The PDK used here is ASAP7 with modified .lib files: the timing, capacitance and power values were changed, while the .lef, .gds and wire RC files are unchanged. All results below are for the modified .lib, and differ from what the original PDK gives.

## config.mk

```make
export PLATFORM = asap7
export DESIGN_NAME = beep_arbiter
export DESIGN_NICKNAME = d
export VERILOG_FILES = /design/src/rtl/beep_arbiter.sv
export SDC_FILE = /design/constraint.sdc
export NUM_CORES = 1
export LEC_CHECK = 0
export BC_NLDM_LIB_FILES = /design/modified/asap7sc7p5t_AO_RVT_FF_nldm_211120.lib /design/modified/asap7sc7p5t_INVBUF_RVT_FF_nldm_220122.lib /design/modified/asap7sc7p5t_OA_RVT_FF_nldm_211120.lib /design/modified/asap7sc7p5t_SIMPLE_RVT_FF_nldm_211120.lib /design/modified/asap7sc7p5t_SEQ_RVT_FF_nldm_220123.lib
export BUFFER_PORTS_ARGS = -buffer_cell BUFx2_ASAP7_75t_R
export CORE_UTILIZATION = 25
export CORNER = BC
export DETAILED_ROUTE_END_ITERATION = 8
export GPL_TIMING_DRIVEN = 1
export SLEW_MARGIN = 40
export SYNTH_ARGS = -nofsm -noshare
export SYNTH_HDL_FRONTEND = slang
export SYNTH_SLANG_ARGS = --single-unit
```

## constraint.sdc

```tcl
# times in ps, capacitances in fF
create_clock -name clk -period 670 [get_ports clk]
set_clock_uncertainty 15 [all_clocks]
set_input_delay 33.5 -clock clk [delete_from_list [all_inputs] [get_ports clk]]
set_output_delay 33.5 -clock clk [all_outputs]
set_load 1 [all_outputs]
```

## src/rtl/beep_arbiter.sv

```systemverilog
// Two-requester beep/tone arbiter: fixed priority (alarm over melody) at note boundaries,
// plays each note for its duration, then holds a silent gap before the next grant.
module beep_arbiter #(
  parameter logic [23:0] GAP_CYC    = 24'd500_000,
  parameter logic [15:0] MIN_PERIOD = 16'd1000
) (
  input  logic        clk,
  input  logic        rst,
  input  logic        req0_valid,
  input  logic [15:0] req0_period,
  input  logic [23:0] req0_dur,
  output logic        req0_ready,
  input  logic        req1_valid,
  input  logic [15:0] req1_period,
  input  logic [23:0] req1_dur,
  output logic        req1_ready,
  input  logic        abort,
  output logic        tone_en,
  output logic [15:0] tone_period,
  output logic [15:0] tone_duty,
  output logic        owner,
  output logic        busy,
  output logic        note_done
);

  typedef enum logic [1:0] {StIdle, StPlay, StGap} state_e;

  state_e      state_q;
  logic [23:0] cnt_q;
  logic [15:0] period_q;
  logic        tone_en_q;
  logic        owner_q;
  logic        note_done_q;

  logic        grant;
  logic        xfer;
  logic [15:0] sel_period;
  logic [15:0] clamped_period;
  logic [23:0] sel_dur;
  logic [23:0] play_load;

  // Handshake is decided in the IDLE cycle itself; reset and abort both veto it.
  always_comb begin
    grant          = ~req0_valid;
    xfer           = (state_q == StIdle) && !rst && !abort && (req0_valid || req1_valid);
    req0_ready     = xfer && req0_valid;
    req1_ready     = xfer && !req0_valid;
    sel_period     = grant ? req1_period : req0_period;
    sel_dur        = grant ? req1_dur : req0_dur;
    clamped_period = ((sel_period != 16'd0) && (sel_period < MIN_PERIOD)) ? MIN_PERIOD
                                                                           : sel_period;
    play_load      = (sel_dur == 24'd0) ? 24'd0 : sel_dur - 24'd1;
  end

  always_ff @(posedge clk) begin
    if (rst) begin
      state_q     <= StIdle;
      cnt_q       <= 24'd0;
      period_q    <= 16'd0;
      tone_en_q   <= 1'b0;
      owner_q     <= 1'b0;
      note_done_q <= 1'b0;
    end else if (abort) begin
      state_q     <= StIdle;
      cnt_q       <= 24'd0;
      tone_en_q   <= 1'b0;
      note_done_q <= 1'b0;
    end else begin
      note_done_q <= 1'b0;
      unique case (state_q)
        StIdle: begin
          if (xfer) begin
            state_q   <= StPlay;
            owner_q   <= grant;
            period_q  <= clamped_period;
            cnt_q     <= play_load;
            tone_en_q <= (clamped_period != 16'd0);
          end
        end
        StPlay: begin
          if (cnt_q == 24'd0) begin
            tone_en_q <= 1'b0;
            if (GAP_CYC == 24'd0) begin
              state_q     <= StIdle;
              note_done_q <= 1'b1;
            end else begin
              state_q <= StGap;
              cnt_q   <= GAP_CYC - 24'd1;
            end
          end else begin
            cnt_q <= cnt_q - 24'd1;
          end
        end
        StGap: begin
          if (cnt_q == 24'd0) begin
            state_q     <= StIdle;
            note_done_q <= 1'b1;
          end else begin
            cnt_q <= cnt_q - 24'd1;
          end
        end
        default: state_q <= StIdle;
      endcase
    end
  end

  assign tone_en     = tone_en_q;
  assign tone_period = period_q;
  assign tone_duty   = {1'b0, period_q[15:1]};
  assign owner       = owner_q;
  assign busy        = (state_q == StPlay) || (state_q == StGap);
  assign note_done   = note_done_q;

endmodule

```

## asap7_excerpts/config.mk

```make
# Excerpt of asap7/config.mk
# A value set with ?= is a default, which the design's own settings replace.
export DONT_USE_CELLS          = *x1p*_ASAP7* *xp*_ASAP7*
export DONT_USE_CELLS          += SDF* ICG*
export MIN_ROUTING_LAYER       ?= M2
export MIN_CLK_ROUTING_LAYER   ?= M4
export MAX_ROUTING_LAYER       ?= M7
```

## asap7_excerpts/tech.lef

```lef
# Excerpt of asap7/lef/asap7_tech_1x_201209.lef
LAYER M1
  TYPE ROUTING ;
  DIRECTION VERTICAL ;
  PITCH 0.036 ;
  WIDTH 0.018 ;
END M1
LAYER M2
  TYPE ROUTING ;
  DIRECTION HORIZONTAL ;
  WIDTH 0.018 ;
  PITCH 0.045 0.036 ;
END M2
LAYER M3
  TYPE ROUTING ;
  DIRECTION VERTICAL ;
  PITCH 0.036 ;
  WIDTH 0.018 ;
END M3
LAYER M4
  TYPE ROUTING ;
  DIRECTION HORIZONTAL ;
  PITCH 0.048 ;
  WIDTH 0.024 ;
END M4
LAYER M5
  TYPE ROUTING ;
  DIRECTION VERTICAL ;
  PITCH 0.048 ;
  WIDTH 0.024 ;
END M5
LAYER M6
  TYPE ROUTING ;
  DIRECTION HORIZONTAL ;
  PITCH 0.064 ;
  WIDTH 0.032 ;
END M6
LAYER M7
  TYPE ROUTING ;
  DIRECTION VERTICAL ;
  PITCH 0.064 ;
  WIDTH 0.032 ;
  TYPE ROUTING ;
  DIRECTION VERTICAL ;
END M7
# Excerpt of asap7/lef/asap7sc7p5t_28_R_1x_220121a.lef
SITE asap7sc7p5t
  CLASS CORE ;
  SIZE 0.054 BY 0.270 ;
END asap7sc7p5t
```

## asap7_excerpts/setRC.tcl

```tcl
# Excerpt of asap7/setRC.tcl
# kohm/um and fF/um, for estimates until the routed wires are extracted.
set_layer_rc -layer M2 -resistance 4.62311E-02 -capacitance 1.84542E-01
set_layer_rc -layer M3 -resistance 3.63251E-02 -capacitance 1.53955E-01
set_layer_rc -layer M4 -resistance 2.03083E-02 -capacitance 1.89434E-01
set_layer_rc -layer M5 -resistance 1.93005E-02 -capacitance 1.71593E-01
set_layer_rc -layer M6 -resistance 1.18619E-02 -capacitance 1.76146E-01
set_layer_rc -layer M7 -resistance 1.25311E-02 -capacitance 1.47030E-01
set_wire_rc -signal -resistance 3.23151E-02 -capacitance 1.73323E-01
set_wire_rc -clock -resistance 5.13971E-02 -capacitance 1.44549E-01
```

## asap7_excerpts/modified/cells.lib

```liberty
/* Modified .lib (not the original ASAP7 values) */
/* An excerpt, not the whole library; the values are the modified ones that the flow read. Cells:
   for some kinds of gate, the type with the most total area after synthesis of run 1. Some cells of
   the worst setup path after synthesis of run 1 are included. Delay tables are given for some arcs
   of that path, cut to the rows and columns near its slews and loads. Where several tables fit an
   arc's edges, the slowest sets its delay; tables that set no delay on this path are left out. The
   other tables are samples, cut to their first index points. All files have the units and
   conditions of the first. Everything else is left out. */
/* /design/modified/asap7sc7p5t_AO_RVT_FF_nldm_211120.lib (modified) */
library (asap7sc7p5t_AO_RVT_FF_nldm_211120) {
  delay_model : table_lookup;
  capacitive_load_unit (1,ff);
  leakage_power_unit : "1pW";
  time_unit : "1ps";
  voltage_unit : "1V";
  nom_voltage : 0.77;
  lu_table_template (delay_template_7x7_x1) {
    variable_1 : input_net_transition;
    variable_2 : total_output_net_capacitance;
  }
  power_lut_template (power_template_7x7_x1) {
    variable_1 : input_transition_time;
    variable_2 : total_output_net_capacitance;
  }
  cell (AO21x1_ASAP7_75t_R) {
    area : 0.08748;
    leakage_power () {
      value : 153.368;
    }
    pin (Y) {
      direction : output;
      function : "(A1 * A2) + (B)";
      internal_power () {
        related_pin : "B";
        when : "(!A1 * !A2)";
        rise_power (power_template_7x7_x1) {
          index_1 ("5, 10");
          index_2 ("0.72, 1.44, 2.88");
          values ( \
            "0.204283, 0.213894, 0.222228", \
            "0.194474, 0.202383, 0.211009" \
          );
        }
      }
    }
    pin (A1) {
      direction : input;
      capacitance : 0.551807;
    }
    pin (A2) {
      direction : input;
      capacitance : 0.564414;
    }
    pin (B) {
      direction : input;
      capacitance : 0.564672;
    }
  }
  cell (AO22x1_ASAP7_75t_R) {
    area : 0.13122;
    pin (Y) {
      direction : output;
      function : "(A1 * A2) + (B1 * B2)";
      timing () {
        related_pin : "B2";
        timing_sense : positive_unate;
        timing_type : combinational;
        when : "(!A1 * A2 * B1)";
        cell_rise (delay_template_7x7_x1) {
          index_1 ("5, 10, 20");
          index_2 ("0.72, 1.44");
          values ( \
            "15.4232, 17.9884", \
            "16.9292, 19.4971", \
            "19.6003, 22.1563" \
          );
        }
      }
    }
    pin (A1) {
      direction : input;
      capacitance : 0.369458;
    }
    pin (A2) {
      direction : input;
      capacitance : 0.401473;
    }
    pin (B1) {
      direction : input;
      capacitance : 0.391143;
    }
    pin (B2) {
      direction : input;
      capacitance : 0.414855;
    }
  }
}
/* /design/modified/asap7sc7p5t_INVBUF_RVT_FF_nldm_220122.lib (modified) */
library (asap7sc7p5t_INVBUF_RVT_FF_nldm_211120) {
  lu_table_template (delay_template_7x7_x1) {
    variable_1 : input_net_transition;
    variable_2 : total_output_net_capacitance;
  }
  cell (BUFx2_ASAP7_75t_R) {
    area : 0.0729;
    leakage_power () {
      value : 122.64;
    }
    pin (Y) {
      direction : output;
      function : "A";
    }
    pin (A) {
      direction : input;
      capacitance : 0.571272;
    }
  }
  cell (BUFx6f_ASAP7_75t_R) {
    area : 0.1458;
    pin (Y) {
      direction : output;
      function : "A";
      timing () {
        related_pin : "A";
        timing_sense : positive_unate;
        timing_type : combinational;
        cell_rise (delay_template_7x7_x1) {
          index_1 ("10, 20");
          index_2 ("5.76, 11.52");
          values ( \
            "17.6233, 21.1759", \
            "20.7401, 24.3081" \
          );
        }
      }
    }
    pin (A) {
      direction : input;
      capacitance : 1.31983;
    }
  }
  cell (INVx1_ASAP7_75t_R) {
    area : 0.04374;
    leakage_power () {
      value : 46.6412;
    }
    pin (Y) {
      direction : output;
      function : "!A";
      timing () {
        related_pin : "A";
        timing_sense : negative_unate;
        timing_type : combinational;
        cell_rise (delay_template_7x7_x1) {
          index_1 ("5, 10, 20");
          index_2 ("0.72, 1.44, 2.88");
          values ( \
            "6.17767, 8.52665, 13.1263", \
            "7.93568, 10.5269, 15.1058", \
            "10.4236, 13.8655, 19.2892" \
          );
        }
      }
    }
    pin (A) {
      direction : input;
      capacitance : 0.656367;
    }
  }
}
/* /design/modified/asap7sc7p5t_OA_RVT_FF_nldm_211120.lib (modified) */
library (asap7sc7p5t_OA_RVT_FF_nldm_211120) {
  lu_table_template (delay_template_7x7_x1) {
    variable_1 : input_net_transition;
    variable_2 : total_output_net_capacitance;
  }
  cell (OA211x2_ASAP7_75t_R) {
    area : 0.11664;
    leakage_power () {
      value : 157.114;
    }
    pin (Y) {
      direction : output;
      function : "(A1 * B * C) + (A2 * B * C)";
      timing () {
        related_pin : "B";
        timing_sense : positive_unate;
        timing_type : combinational;
        when : "(A1 * !A2 * C)";
        cell_rise (delay_template_7x7_x1) {
          index_1 ("5, 10");
          index_2 ("1.44, 2.88");
          values ( \
            "15.5885, 17.83", \
            "16.3837, 18.6245" \
          );
        }
      }
    }
    pin (A1) {
      direction : input;
      capacitance : 0.530343;
    }
    pin (A2) {
      direction : input;
      capacitance : 0.559011;
    }
    pin (B) {
      direction : input;
      capacitance : 0.428277;
    }
    pin (C) {
      direction : input;
      capacitance : 0.438316;
    }
  }
  cell (OA21x2_ASAP7_75t_R) {
    area : 0.10206;
    pin (Y) {
      direction : output;
      function : "(A1 * B) + (A2 * B)";
      timing () {
        related_pin : "A2";
        timing_sense : positive_unate;
        timing_type : combinational;
        cell_rise (delay_template_7x7_x1) {
          index_1 ("10, 20");
          index_2 ("1.44, 2.88");
          values ( \
            "12.9422, 14.9226", \
            "15.0687, 17.0439" \
          );
        }
      }
    }
    pin (A1) {
      direction : input;
      capacitance : 0.60599;
    }
    pin (A2) {
      direction : input;
      capacitance : 0.63552;
    }
    pin (B) {
      direction : input;
      capacitance : 0.623595;
    }
  }
}
/* /design/modified/asap7sc7p5t_SIMPLE_RVT_FF_nldm_211120.lib (modified) */
library (asap7sc7p5t_SIMPLE_RVT_FF_nldm_250407) {
  lu_table_template (delay_template_7x7) {
    variable_1 : input_net_transition;
    variable_2 : total_output_net_capacitance;
  }
  power_lut_template (power_template_7x7) {
    variable_1 : input_transition_time;
    variable_2 : total_output_net_capacitance;
  }
  cell (AND2x2_ASAP7_75t_R) {
    area : 0.08748;
    cell_leakage_power : 128.859;
    leakage_power () {
      value : 128.859;
    }
    pin (Y) {
      direction : output;
      function : "(A * B)";
      internal_power () {
        related_pin : "B";
        rise_power (power_template_7x7) {
          index_1 ("5, 10");
          index_2 ("1.44, 2.88, 5.76");
          values ( \
            "0.860436, 0.889169, 0.916825", \
            "0.847426, 0.872541, 0.902995" \
          );
        }
      }
    }
    pin (A) {
      direction : input;
      capacitance : 0.599459;
    }
    pin (B) {
      direction : input;
      capacitance : 0.611632;
    }
  }
  cell (AND3x1_ASAP7_75t_R) {
    area : 0.08748;
    pin (Y) {
      direction : output;
      function : "(A * B * C)";
      timing () {
        related_pin : "A";
        timing_sense : positive_unate;
        timing_type : combinational;
        cell_rise (delay_template_7x7) {
          index_1 ("20, 40, 80");
          index_2 ("0.72, 1.44, 2.88");
          values ( \
            "17.465, 19.7575, 23.6797", \
            "20.4686, 22.7841, 26.8074", \
            "24.723, 27.0623, 31.0431" \
          );
        }
      }
    }
    pin (A) {
      direction : input;
      capacitance : 0.692521;
    }
    pin (B) {
      direction : input;
      capacitance : 0.649194;
    }
    pin (C) {
      direction : input;
      capacitance : 0.684142;
    }
  }
  cell (AND4x2_ASAP7_75t_R) {
    area : 0.11664;
    pin (Y) {
      direction : output;
      function : "(A * B * C * D)";
      timing () {
        related_pin : "D";
        timing_sense : positive_unate;
        timing_type : combinational;
        cell_rise (delay_template_7x7) {
          index_1 ("10, 20");
          index_2 ("1.44, 2.88, 5.76");
          values ( \
            "23.6856, 26.5657, 31.252", \
            "24.6074, 27.4842, 32.1688" \
          );
        }
      }
    }
    pin (A) {
      direction : input;
      capacitance : 0.696259;
    }
    pin (B) {
      direction : input;
      capacitance : 0.650461;
    }
    pin (C) {
      direction : input;
      capacitance : 0.648049;
    }
    pin (D) {
      direction : input;
      capacitance : 0.666844;
    }
  }
  cell (NAND2x1_ASAP7_75t_R) {
    area : 0.08748;
    cell_leakage_power : 119.027;
    leakage_power () {
      value : 119.027;
    }
    pin (Y) {
      direction : output;
      function : "(!A) + (!B)";
      timing () {
        related_pin : "A";
        timing_sense : negative_unate;
        timing_type : combinational;
        cell_rise (delay_template_7x7) {
          index_1 ("5, 10");
          index_2 ("0.72, 1.44, 2.88");
          values ( \
            "7.21209, 9.0742, 12.6938", \
            "8.7364, 10.6096, 14.2539" \
          );
        }
      }
    }
    pin (A) {
      direction : input;
      capacitance : 0.992662;
    }
    pin (B) {
      direction : input;
      capacitance : 0.994106;
    }
  }
  cell (NOR2x1_ASAP7_75t_R) {
    area : 0.08748;
    cell_leakage_power : 74.3141;
    leakage_power () {
      value : 74.3141;
    }
    pin (Y) {
      direction : output;
      function : "(!A * !B)";
      timing () {
        related_pin : "A";
        timing_sense : negative_unate;
        timing_type : combinational;
        cell_rise (delay_template_7x7) {
          index_1 ("5, 10");
          index_2 ("0.72, 1.44");
          values ( \
            "4.73646, 6.05516", \
            "5.58723, 6.94802" \
          );
        }
      }
    }
    pin (A) {
      direction : input;
      capacitance : 1.15481;
    }
    pin (B) {
      direction : input;
      capacitance : 1.17044;
    }
  }
  cell (OR3x1_ASAP7_75t_R) {
    area : 0.08748;
    cell_leakage_power : 162.359;
    leakage_power () {
      value : 162.359;
    }
    pin (Y) {
      direction : output;
      function : "(A) + (B) + (C)";
      timing () {
        related_pin : "A";
        timing_sense : positive_unate;
        timing_type : combinational;
        cell_rise (delay_template_7x7) {
          index_1 ("5, 10, 20");
          index_2 ("0.72, 1.44");
          values ( \
            "6.79016, 8.20495", \
            "7.7467, 9.16327", \
            "9.05325, 10.4902" \
          );
        }
      }
    }
    pin (A) {
      direction : input;
      capacitance : 0.522956;
    }
    pin (B) {
      direction : input;
      capacitance : 0.49055;
    }
    pin (C) {
      direction : input;
      capacitance : 0.517014;
    }
  }
  cell (TIELOx1_ASAP7_75t_R) {
    area : 0.04374;
    cell_leakage_power : 2.38359;
    leakage_power () {
      value : 2.38359;
    }
    pin (L) {
      direction : output;
      function : "0";
    }
  }
  cell (XNOR2x2_ASAP7_75t_R) {
    area : 0.16038;
    cell_leakage_power : 327.254;
    leakage_power () {
      value : 327.254;
    }
    pin (Y) {
      direction : output;
      function : "(A * B) + (!A * !B)";
      timing () {
        related_pin : "A";
        timing_sense : non_unate;
        timing_type : combinational;
        cell_rise (delay_template_7x7) {
          index_1 ("5, 10, 20");
          index_2 ("1.44, 2.88, 5.76");
          values ( \
            "17.2103, 19.0922, 22.471", \
            "18.1693, 20.0557, 23.4311", \
            "19.8477, 21.7317, 25.1158" \
          );
        }
      }
    }
    pin (A) {
      direction : input;
      capacitance : 1.08224;
    }
    pin (B) {
      direction : input;
      capacitance : 1.01434;
    }
  }
}
/* /design/modified/asap7sc7p5t_SEQ_RVT_FF_nldm_220123.lib (modified) */
library (asap7sc7p5t_SEQ_RVT_FF_nldm_220123) {
  lu_table_template (delay_template_7x7) {
    variable_1 : input_net_transition;
    variable_2 : total_output_net_capacitance;
  }
  power_lut_template (passive_power_template_7x1) {
    variable_1 : input_transition_time;
  }
  cell (DFFHQNx1_ASAP7_75t_R) {
    area : 0.2916;
    leakage_power () {
      value : 251.666;
    }
    pin (QN) {
      direction : output;
      function : "IQN";
      timing () {
        related_pin : "CLK";
        timing_sense : non_unate;
        timing_type : rising_edge;
        cell_rise (delay_template_7x7) {
          index_1 ("5, 10, 20");
          index_2 ("1.44, 2.88, 5.76");
          values ( \
            "38.5696, 44.2342, 53.7155", \
            "40.1641, 45.8351, 55.3377", \
            "42.874, 48.5375, 58.0204" \
          );
        }
      }
    }
    pin (CLK) {
      direction : input;
      capacitance : 0.579431;
      internal_power () {
        when : "(!D * !QN)";
        fall_power (passive_power_template_7x1) {
          index_1 ("5, 10, 20");
          values ( \
            "0.70804, 0.702325, 0.697238" \
          );
        }
      }
    }
    pin (D) {
      direction : input;
      capacitance : 0.689698;
    }
    ff (IQN,IQNN) {
      clocked_on : "CLK";
      next_state : "!D";
    }
  }
}
```

(results with the modified .lib)
; ---- Word level (Yosys, flattened, before mapping)
; Cells that the tools add are included.
[word_totals]
ff_bits = 45
out_inout_bits = 38
word_cells = 58
[classes]
n_addsub = 2
n_lt_le_gt_ge = 1
eq_ne = 6
muxes = 16
bitwise = 3
reduce_logical = 24
[op_table]
columns = cell, count
row1 = $mux W24, 5
row2 = $pmux W24 S3, 1
row3 = $logic_not A24 Y1, 2
row4 = $sub A24 B1 Y24 const B, 2
row5 = $mux W16, 2
row6 = $reduce_bool A16 Y1, 2
row7 = $lt A16 B10 Y1 const B, 1
row8 = $reduce_and A3 Y1, 4
row9 = $ne A2 B2 Y1 const B, 4
row10 = $logic_and A1 B1 Y1, 6
row11 = $mux W2, 3
row12 = $pmux W2 S3, 1
row13 = $logic_not A1 Y1, 3
row14 = $mux W1, 3
row15 = $not A1 Y1, 3
row16 = $reduce_bool A3 Y1, 1
row17 = $reduce_or A3 Y1, 1
row18 = $eq A2 B1 Y1 const B, 1
row19 = $eq A2 B2 Y1 const B, 1
row20 = $logic_not A2 Y1, 1
row21 = $logic_or A1 B1 Y1, 2
row22 = $pmux W1 S2, 1
row23 = $reduce_bool A2 Y1, 1
row24 = $reduce_or A2 Y1, 1

; ---- Longest topological paths before layout
; Gate-level depths: netlist of run 1.
[depth]
word_depth = 7
ltp_mapped = 10
ltp_nobuf = 7

; ---- Least setup slack after synthesis of run 1
; No wires, ideal clock.
[synth_path]
path_type = register to register
startpoint = reg cnt_q[0]
endpoint = reg cnt_q[19]
arrival_ps = 221.1
slack_ps = 418.3
stages_incl_launch_ff = 10
n_path_buf = 2
path_cell_list = DFFHQNx1 -> AND3x1 -> AND5x1 -> AND4x2 -> BUFx6f -> OA21x2 -> BUFx4f -> AO21x1 -> AO22x1 -> OA211x2
[synth_via]
elab_chain_cells = 3
elab_cells_between_ends = 7
classes_between = add/sub: 1 / eq/ne: 1 / mux: 3 / reduce/logical: 2
[synth_rtl]
columns = item, line_no
row1 = start: declaration, 29  ; logic [23:0] cnt_q;
row2 = start signal: assignment, 76  ; cnt_q <= play_load;
row3 = start signal: assignment, 88  ; cnt_q <= GAP_CYC - 24'd1;
row4 = start signal: assignment, 91  ; cnt_q <= cnt_q - 24'd1;
row5 = $sub A24 B1 Y24 / $logic_not A24 Y1 (equally long branches), n/a
row6 = $mux W24 (tied with other cells), 95  ; if (cnt_q == 24'd0) begin
row7 = $pmux W24 S3 / $reduce_and A3 Y1 (equally long branches), n/a
; Several ways; a longest one is shown, not always the timed one. The select of a mux whose other input is x is not followed.
; A chain may end at the register's enable or synchronous reset.

; ---- Worst setup path in the final report of run 1
[layout_path]
startpoint = in req0_valid
endpoint = reg cnt_q[18]
[layout_via]
elab_chain_cells = 5
elab_cells_between_ends = 10
classes_between = add/sub: 1 / eq/ne: 1 / mux: 4 / reduce/logical: 4
[layout_rtl]
columns = item, line_no
row1 = start: declaration, 9  ; input logic req0_valid,
row2 = $mux W24, 49  ; sel_dur = grant ? req1_dur : req0_dur;
row3 = $sub A24 B1 Y24 / $logic_not A24 Y1 (equally long branches), 52  ; play_load = (sel_dur == 24'd0) ? 24'd0 : sel_dur - 24'd1;
row4 = $mux W24, 52
row5 = $mux W24, 72  ; if (xfer) begin
row6 = $pmux W24 S3, 70  ; unique case (state_q)
; Several ways; a longest one is shown, not always the timed one. The select of a mux whose other input is x is not followed.

; ---- Cells and area after synthesis of run 1, for the excerpt's cell types
[synth_cell_usage]
columns = lib_cell, count, total_area_um2
row1 = DFFHQNx1, 45, 13.122
row2 = AND2x2, 49, 4.287
row3 = AO21x1, 48, 4.199
row4 = OA211x2, 31, 3.616
row5 = XNOR2x2, 20, 3.208
row6 = OR3x1, 29, 2.537
row7 = BUFx2, 29, 2.114
row8 = INVx1, 46, 2.012
row9 = NAND2x1, 23, 2.012
row10 = OA21x2, 16, 1.633
row11 = BUFx6f, 8, 1.166
row12 = AND3x1, 12, 1.050
row13 = AO22x1, 8, 1.050
row14 = NOR2x1, 12, 1.050
row15 = AND4x2, 4, 0.467
row16 = TIELOx1, 1, 0.044
row17 = types not in the excerpt (22), 127, 14.959
row18 = total, 508, 58.524

; ---- Worst setup path after synthesis of run 1, arc by arc
; No wires, ideal clock.
[synth_path_start]
path_type = register to register
launch_clock_arrival_ps = 0.0
[synth_path_arcs]
columns = lib_cell, arc, edge_in_out, input_slew_ps, fanout, load_cap_fF, cell_delay_ps
row1 = DFFHQNx1, CLK to QN, rise to rise, 0.0, 7, 4.77, 48.8
row2 = AND3x1, A to Y, rise to rise, 37.9, 3, 2.21, 24.6
row3 = AND5x1, E to Y, rise to rise, 16.0, 2, 1.23, 28.2
row4 = AND4x2, D to Y, rise to rise, 13.8, 1, 1.32, 23.8
row5 = BUFx6f, A to Y, rise to rise, 10.3, 7, 6.44, 18.1
row6 = OA21x2, A2 to Y, rise to rise, 12.0, 4, 2.77, 15.2
row7 = BUFx4f, A to Y, rise to rise, 10.3, 10, 6.34, 20.3
row8 = AO21x1, B to Y, rise to rise, 15.4, 1, 0.41, 12.3
row9 = AO22x1, B2 to Y, rise to rise, 6.6, 1, 0.43, 14.9
row10 = OA211x2, B to Y, rise to rise, 7.6, 1, 0.69, 14.8
[synth_capture]
arrival_ps = 221.1
required_ps = 639.4
slack_ps = 418.3

(results with the modified .lib)
==> results.md, run 1 <==
- Die area: 299 sq um
- Unrepaired setup endpoints after global routing: no
- Cts repair resizes: 0
- Commonest cells after routing, fill and taps aside: BUFx2, AND2x2, AO21x1
- Routability congestion estimate: 0.530
- Clock Path Buffers: 2
- Chip height: 17.3 um
- Post-layout min period: 328 ps
- Vias in the first global route: 4,757
- Final net count: 709
- DR vias/cell: 6.81
- Leading cell type in the layout, fill and taps excluded: BUFx2
- M4 usage: 1.89%
- Starting Density: 25.4%
- Post-synth top area share: 22.4%
- Drt total wl: 1460 um
- Final count of hold timing violations: 0
- # clock sinks: 45
- Worst skew pair latency: 56 ps
- Main combinational cell family by area after synthesis: compound AO/OA/AOI/OAI gates
- Post-synthesis sequential area ratio: 22.4%
- HP Class: in2reg
- Number of buffers created by CTS: 5
- Fill cell count: 1,095
- Mapped Cells: 508
- CP max FO: 20
- Power share of the clock group: 19.0%
- Final ANT Viol Nets: 0
- Max Cap Viol: 0
- CTS tree: built
- Ports: 123
- Hpwl dp: 1110 um
- Crit end category: flop
- Placed Cells: 696
- Logic pwr share: 48.0%
- Pwr dens: 4820 nW/um^2
- Htree depth: 2
- GRT M3 Usage: 11.6%
- Largest net degree at the start of global routing: 57
- Flop pwr share: 33.0%
- Slowest CP cell: OR5x1
- WP data required: 701 ps
- Arr. time, crit path: 359 ps
- GRT Residual Overflow: 0
- Compound-Gate Fraction of Synth Area: 29.7%
- Xor/xnor share of the synthesized area: 7.80%
- CORE AREA: 230 sq um
- Synth top area cells: DFFHQNx1, AND2x2, AO21x1
- CP Class: in2reg
- Outcome: finished, final reports clean
- Setup TNS: 0 ps
- Width of the die: 17.3 um
- Root buffer cell: BUFx4
- DRT iter0 DRCs: 120
- Peak supply drop: 1.09 mV
- Total chip power: 0.340 mW
- F_max: 3.05 GHz
- First-pass GRT wire length: 2320 um
- CP Launch Type: input pin
- Buffers and inverters on the worst path: 7
- Area leader, netlist: DFFHQNx1
- Distinct cell type count after synthesis: 38
- Synth warn: 1
- Routed via count: 5,017
- Avg WL per Cell: 1.98 um
- # Post-CTS Setup Buffers: 0
- Share of post-route cells with drive strength above 1: 50.2%
- Crit path largest cell delay: 37 ps
- Synthesis-stage register bit count: 45
- M2 Resource Use GR: 13.1%
- Sw Share: 31.8%
- Top delay family on crit path: buffers and inverters
- Row count: 56
- Port buffer count: 121
- Power Internal: 0.232 mW
- Pleak: 75.8 nW
- GRT Max-Usage Layer: M2
- Post-synthesis simple-gate area fraction: 29.3%
- Drc violations: 0
- All-Layer GR Usage: 5.82%
- Adder-cell area share of the yosys netlist: 0%
- DRT Pass-1 Iters: 4
- CP dominant cell by count: BUFx2
- Crit-path cells: BUFx2 -> BUFx10 -> INVx2 -> BUFx10 -> AO21x2 -> OR5x1 -> OR4x1 -> OR3x1 -> BUFx2 -> OA211x2 -> BUFx2 -> OAI21x1 -> BUFx2
- Reg clk slew, reported paths: 29 ps
- Non-filler cells, final: 737
- Slew Limit Fails: 0
- Switching Power: 0.108 mW
- Final setup fails: 0
- N_diodes: 0
- Area grow syn2layout: 20.4%
- Post-Syn Area: 58.5 sq um
- Slew headroom: 65.6%
- Post-synth net total: 593
- Pin slew with the least headroom to its limit: 110 ps
- Fin crit share: 48.9%
- Syn avg cell area: 0.115 sq um
## final cells by class
class	instances	area (sq um)	area share [%]
multi-input cells	368	39.1	55.5
flip-flops and latches	45	13.1	18.6
repair buffers	156	12.0	17.1
well taps	112	3.27	4.64
inverters	47	2.07	2.94
clock buffers	5	0.510	0.724
clock inverters	3	0.306	0.435
tie cells	1	0.0437	0.0621
## worst paths after layout
check	from	to	slack [ps]	depth (start not counted)
worst max-delay path	req0_valid	cnt_q[18]$_SDFFE_PP0P_	342	13
worst min-delay path	req1_period[0]	tone_period[0]$_SDFFE_PP0P_	1	5
worst max register to register	state_q[1]$_SDFFE_PP0P_	cnt_q[13]$_SDFFE_PP0P_	387	6
worst min register to register	owner$_SDFFE_PP0P_	owner$_SDFFE_PP0P_	28	1
## cell usage after synthesis, drive strengths merged
| cell type | count |
|---|---|
| XOR2 | 3 |
| OR5 | 3 |
| BUF | 47 |
| AO22 | 8 |
| AOI221 | 5 |
| AND3 | 12 |
| AOI21 | 18 |
| OR3 | 29 |
| AO221 | 5 |
| OA22 | 1 |
| AND2 | 49 |
| NAND2 | 23 |
| OR4 | 11 |
| OAI21 | 7 |
| AOI211 | 2 |
| TIELO | 1 |
| AND4 | 17 |
| NAND3 | 2 |
| OR2 | 21 |
| AO32 | 10 |
| XNOR2 | 25 |
| AND5 | 4 |
| OA33 | 1 |
| NOR2 | 12 |
| OA211 | 31 |
| AO21 | 50 |
| NOR3 | 2 |
| DFFHQN | 45 |
| INV | 47 |
| OA21 | 16 |
| OA31 | 1 |
## routing by layer
layer | wire length, um | up-vias
M7 | 0 | -
M6 | 0 | 0
M5 | 71 | 0
M4 | 109 | 90
M3 | 689 | 252
M2 | 588 | 2662
M1 | - | 2013
## flip-flops by register name (all words and copies together), names as in the netlist
| register | count |
|---|---|
| cnt_q | 24 |
| note_done | 1 |
| owner | 1 |
| state_q | 2 |
| tone_en | 1 |
| tone_period | 16 |
## logic make-up after synthesis
| family | after synthesis |
|---|---|
| xor+xnor | 28 |
| simple gates | 185 |
| compound gates | 155 |
| other cells | 1 |
| buf+inv | 94 |
| flops | 45 |
## what timing repair did
item	CTS	global route
endpoints found under the setup margin	0	0
hold buffers	31	0
hold endpoints to repair	15	0
## metrics by stage
| stage | setup WS (ps) | instance area, sq um | util (%) | hold WS [ps] |
|---|---|---|---|---|
| 6_report | 342 | 70.4 | 30.6 | 1.47 |
| 5_1_grt | 334 | 70.4 | 30.6 | 1.08 |
| 3_3_place_gp | 191 | 66.4 | 28.9 | 26.5 |
| 2_1_floorplan | 418 | 58.5 | - | 25.1 |
| 3_5_place_dp | 230 | 66.9 | 29.1 | 26.8 |
| 4_1_cts | 295 | 70.0 | 30.4 | 0.767 |
## tightest hold or removal path, stage by stage
cell and delay, ps:
BUFx2 14, AOI21x1 9, OR3x1 8, AOI21x1 6, BUFx2 16
## power groups by stage
stage / Sequential, mW / Clock, mW / Combinational [mW]
floorplan: 0.115 / 0 / 0.137
global placement: 0.116 / 0 / 0.157
detailed placement: 0.116 / 0 / 0.158
CTS: 0.112 / 0.0655 / 0.163
global route: 0.112 / 0.0682 / 0.169
finish: 0.112 / 0.0646 / 0.163
No activity file was read; power rests on OpenSTA's default activity.
==> inputs of run 2 (changes only) <==
==> constraint.sdc (replaced) <==
# times in ps, capacitances in fF
create_clock -name clk -period 309 [get_ports clk]
set_clock_uncertainty 15 [all_clocks]
set_input_delay 15.45 -clock clk [delete_from_list [all_inputs] [get_ports clk]]
set_output_delay 15.45 -clock clk [all_outputs]
set_load 1 [all_outputs]
(results with the modified .lib)
==> run 2 against run 1 <==
  * Global-route usage up 0.25 points
  * Wire length increased by 3.7%
  * Sequential cell count unchanged
  * Utilization increased by 1.8 points
  * Hold slack improved by 0.93 ps
  * Via count rose by 5.3%
  * Worst setup slack lost 300 ps
  * Combinational power up 130%
==> results.md, run 2 (synthesized netlist as in run 1, its figures left out) <==
- Outcome: finished, final reports clean
- Row count: 56
- Power Internal: 0.523 mW
- Chip height: 17.3 um
- Switching Power: 0.225 mW
- Final setup fails: 0
- Fin crit share: 86.2%
- Flop pwr share: 32.5%
- F_max: 3.75 GHz
- First-pass GRT wire length: 2400 um
- Buffers and inverters on the worst path: 0
- Reg2Reg Setup Slack: 43 ps
- Max Cap Viol: 0
- Worst skew pair latency: 55 ps
- Number of buffers created by CTS: 5
- Avg WL per Cell: 1.90 um
- M2 wire length: 591 um
- Share of post-route cells with drive strength above 1: 54.6%
- WP data required: 343 ps
- Commonest cells after routing, fill and taps aside: BUFx2, AND2x2, AO21x1
- CP Class: reg2reg
- Ports: 123
- Clock Path Buffers: 2
- DRT Pass-1 Iters: 3
- CP dominant cell by count: AO32x1
- Worst r2r path cells: 7
- # Post-CTS Setup Buffers: 0
- Hold endpoint: cnt_q[14]$_SDFFE_PP0P_
- Setup TNS: 0 ps
- Slew headroom: 67.6%
- Pleak: 79.5 nW
- CP Launch Type: flop
- CTS tree: built
- Slew Limit Fails: 0
- Pwr dens: 10,000 nW/um^2
- Leading cell type in the layout, fill and taps excluded: BUFx2
- Final ANT Viol Nets: 0
- Hpwl dp: 1150 um
- Root buffer cell: BUFx4
- Post-layout min period: 266 ps
- Power share of the clock group: 18.1%
- Peak supply drop: 2.01 mV
- Top reg by flops: cnt_q
- HP Start: req0_dur[14]
- CORE AREA: 230 sq um
- Max FFs per register: 24
- Largest net degree at the start of global routing: 35
- Vias in the first global route: 4,931
- Width of the die: 17.3 um
- Final net count: 770
- M3 routed WL: 719 um
- Die area: 299 sq um
- # clock sinks: 45
- DR vias/cell: 6.63
- Routability congestion estimate: 0.541
- M4 wire length: 139 um
- Crit end category: flop
- Crit path largest cell delay: 57 ps
- Cts repair resizes: 0
- CP max FO: 31
- Drc violations: 0
- HP Class: in2reg
- Sw Share: 30.1%
- Slowest CP cell: DFFHQNx1
- Drt total wl: 1510 um
- Reg-to-reg endpoint: cnt_q[14]$_SDFFE_PP0P_
- Top delay family on crit path: compound AO/OA/AOI/OAI gates
- Arr. time, crit path: 300 ps
- All-Layer GR Usage: 6.07%
- N_diodes: 0
- CP Depth: 7
- Hold depth: 5
- Routed via count: 5,283
- Unrepaired setup endpoints after global routing: no
- Crit-path cells: AND3x1 -> AND5x1 -> AND4x2 -> OA21x2 -> AO21x1 -> AO32x1 -> AO32x1
- Htree depth: 2
- GRT Residual Overflow: 0
- Starting Density: 25.4%
- DRT iter0 DRCs: 103
- Util after Layout: 32.3%
- Reg clk slew, reported paths: 25 ps
- R2r startpoint: cnt_q[0]$_SDFFE_PP0P_
- Logic pwr share: 49.4%
- Port buffer count: 121
- Final count of hold timing violations: 0
- Pin slew with the least headroom to its limit: 104 ps
- Area grow syn2layout: 27.3%
[run 2: worst max path at each step]
| stage | slack [ps] | startpoint | endpoint |
|---|---|---|---|
| final | 43 | cnt_q[0]$_SDFFE_PP0P_ | cnt_q[14]$_SDFFE_PP0P_ |
| after global routing | 35 | cnt_q[0]$_SDFFE_PP0P_ | cnt_q[14]$_SDFFE_PP0P_ |
| after CTS | 42 | cnt_q[0]$_SDFFE_PP0P_ | cnt_q[14]$_SDFFE_PP0P_ |
| after detailed placement | 35 | req0_valid | cnt_q[1]$_SDFFE_PP0P_ |
| after global placement | 38 | req0_valid | cnt_q[7]$_SDFFE_PP0P_ |
| after floorplan | 57 | cnt_q[0]$_SDFFE_PP0P_ | cnt_q[19]$_SDFFE_PP0P_ |
[run 2: area by class of cell]
| type | instances | area, sq um |
|---|---|---|
| clock buffer | 7 | 0.729 |
| fill | 1115 | 156 |
| inverter | 47 | 2.07 |
| multi-input combinational | 368 | 39.1 |
| sequential | 45 | 13.1 |
| tap | 112 | 3.27 |
| tie | 1 | 0.0437 |
| timing repair buffer | 217 | 16.1 |
[run 2: worst reg2reg max path, delay by kind of cell, from the launching register on]
kind / cells / stage delay (ps)
and+or+nand+nor: 3 / 91
AOI/OAI and AO/OA: 4 / 96
DFF: 1 / 57
[run 2: what timing repair did]
item                       CTS  global route
hold endpoints to repair    32             1
setup endpoints to repair    0             0
hold buffers                85             1
[run 2: power by group through the flow]
| stage | clock, mW | combinational [mW] | sequential [mW] |
|---|---|---|---|
| 6_report | 0.135 | 0.370 | 0.243 |
| 5_1_grt | 0.144 | 0.383 | 0.244 |
| 4_1_cts | 0.138 | 0.370 | 0.243 |
| 3_5_place_dp | 0 | 0.342 | 0.251 |
| 3_3_place_gp | 0 | 0.342 | 0.251 |
| 2_1_floorplan | 0 | 0.296 | 0.249 |
[run 2: stage by stage]
stage | setup WS, ps | power [mW] | hold slack [ps] | std cells | cell area [sq um]
5_1_grt | 35.4 | 0.771 | 0.407 | 797 | 74.5
4_1_cts | 42.3 | 0.750 | 0.396 | 796 | 74.4
3_3_place_gp | 38.3 | 0.593 | 26.5 | 704 | 67.5
6_report | 42.6 | 0.748 | 2.40 | 797 | 74.5
2_1_floorplan | 57.3 | 0.545 | 11.1 | 508 | 58.5
3_5_place_dp | 34.7 | 0.593 | 26.1 | 704 | 67.5
[run 2: routing by layer]
metal,part of all wire [%],GRT usage [%],up-vias
M1,-,-,2135
M2,39,13.6,2777
M3,48,11.9,290
M4,9.2,2.41,81
M5,4.0,1.70,0
M6,0,0,0
M7,0,0,-
==> inputs of run 3 (changes only) <==
==> constraint.sdc (replaced) <==
# times in ps, capacitances in fF
create_clock -name clk -period 309 [get_ports clk]
set_clock_uncertainty 15 [all_clocks]
set_input_delay 61.8 -clock clk [delete_from_list [all_inputs] [get_ports clk]]
set_output_delay 61.8 -clock clk [all_outputs]
set_load 1 [all_outputs]
(results with the modified .lib)
==> run 3 against run 2 <==
  * Critical path depth down 3
  * Clock-buffer cell count is 2 lower
  * Sequential share of layout area is 1.1 points higher
  * Critical path type is now reg2out
  * Highest routed layer unchanged
==> results.md, run 3 (synthesized netlist as in run 1, its figures left out) <==
- Commonest cells after routing, fill and taps aside: BUFx2, AND2x2, AO21x1
- GRT Residual Overflow: 0
- Placement Setup Slack: 14.5 ps
- HP Start: req1_period[5]
- Hold endpoint: tone_period[5]$_SDFFE_PP0P_
- Ports: 123
- Chip height: 17.3 um
- CTS tree: built
- Root buffer cell: BUFx4
- Htree depth: 2
- Worst skew pair latency: 56 ps
- N_diodes: 0
- Cts repair resizes: 0
- F_max: 3.56 GHz
- WP data required: 232 ps
- Post-layout min period: 281 ps
- Starting Density: 25.4%
- Fill cell count: 1,159
- Share of post-route cells with drive strength above 1: 49.7%
- Peak supply drop: 2.22 mV
- Buffers and inverters on the worst path: 2
- M3 routed WL: 706 um
- HP Class: in2reg
- M2 wire length: 561 um
- CORE AREA: 230 sq um
- Hold depth: 3
- Top sig layer: M5
- Slew Limit Fails: 0
- DRT Pass-1 Iters: 4
- Drc violations: 0
- # Post-CTS Setup Buffers: 0
- Crit end category: output pin
- Unrepaired setup endpoints after global routing: no
- Max Cap Viol: 0
- Leading cell type in the layout, fill and taps excluded: BUFx2
- Avg WL per Cell: 2.00 um
- All-Layer GR Usage: 5.86%
- Reg2Reg Setup Slack: 45 ps
- Final Cell Area: 70.2 sq um
- Area grow syn2layout: 19.9%
- Routed via count: 5,013
- Hold_buf cts: 0
- CP max FO: 5
- Reg-to-reg endpoint: cnt_q[14]$_SDFFE_PP0P_
- Arr. time, crit path: 204 ps
- DRT iter0 DRCs: 122
- Reg clk slew, reported paths: 28 ps
- Pleak: 76.5 nW
- # clock sinks: 45
- Pin slew with the least headroom to its limit: 94.1 ps
- Width of the die: 17.3 um
- Total chip power: 0.735 mW
- CP Launch Type: flop
- Post-route worst setup slack: 27.7 ps
- Max FFs per register: 24
- M4 wire length: 128 um
- First-pass GRT wire length: 2330 um
- Final setup fails: 0
- CP Depth: 4
- Slowest CP cell: DFFHQNx1
- Final ANT Viol Nets: 0
- Worst r2r path cells: 7
- Crit-path cells: INVx1 -> NAND2x1 -> NAND2x1 -> BUFx2
- Crit path largest cell delay: 53 ps
- Number of buffers created by CTS: 5
- Port buffer count: 121
- Vias in the first global route: 4,863
- R2r startpoint: cnt_q[8]$_SDFFE_PP0P_
- CP Class: reg2out
- Hpwl dp: 1170 um
- Final net count: 702
- Final count of hold timing violations: 0
- Top reg by flops: cnt_q
- Top delay family on crit path: flip-flops
- Slew headroom: 70.6%
- Outcome: finished, final reports clean
- CP dominant cell by count: NAND2x1
- Setup TNS: 0 ps
- Drt total wl: 1460 um
- Fin crit share: 91.0%
- Clock Path Buffers: 2
- DR vias/cell: 6.87
- Area post-placement: 69.2 sq um
- Die area: 299 sq um
- Row count: 56
- Pwr dens: 10,500 nW/um^2
- Routability congestion estimate: 0.540
- Largest net degree at the start of global routing: 38
## run 3: changes by cell type in the layout (fill, tap and decap cells not counted), sizes merged
cell,change
BUF,-70
INV,+2
CKINVDC,+1
## run 3: worst max path at each step
stage,from,end,slack (ps)
floorplan,req0_valid,req0_ready,23
global placement,req0_valid,cnt_q[1]$_SDFFE_PP0P_,14
detailed placement,req0_valid,cnt_q[1]$_SDFFE_PP0P_,15
CTS,state_q[1]$_SDFFE_PP0P_,busy,25
global route,state_q[1]$_SDFFE_PP0P_,busy,15
finish,state_q[1]$_SDFFE_PP0P_,busy,28
## run 3: final cells by class
class	count	area (sq um)	area share (%)
Tap cell	112	3.27	4.65
Multi-Input combinational cell	368	39.1	55.7
Sequential cell	45	13.1	18.7
Tie cell	1	0.0437	0.0623
Timing Repair Buffer	149	11.6	16.5
Clock buffer	5	0.510	0.727
Clock inverter	3	0.496	0.706
Inverter	47	2.07	2.95
## run 3: through the flow
step                      hold slack, ps  std cells  utilization, %
after CTS                           12.3        730            30.5
after floorplan                     25.1        508               -
after global placement              26.5        722            30.0
after detailed placement            26.3        722            30.0
final                               13.7        730            30.5
after global routing                12.4        730            30.5
## run 3: power breakdown
group	switching (mW)	internal, mW	leakage, nW
clock network	0.0913	0.0480	0.857
registers	0.0121	0.230	12.3
logic	0.131	0.222	63.3
total	0.234	0.500	76.5
## run 3: worst min-delay path: stages
cell      delay, ps
BUFx2            13
AOI21x1          11
AOI221x1         12
## run 3: per-layer routing
layer,up-vias,GRT usage [%]
M1,2000,-
M2,2614,12.8
M3,311,11.9
M4,88,2.04
M5,0,1.70
M6,0,0
M7,-,0
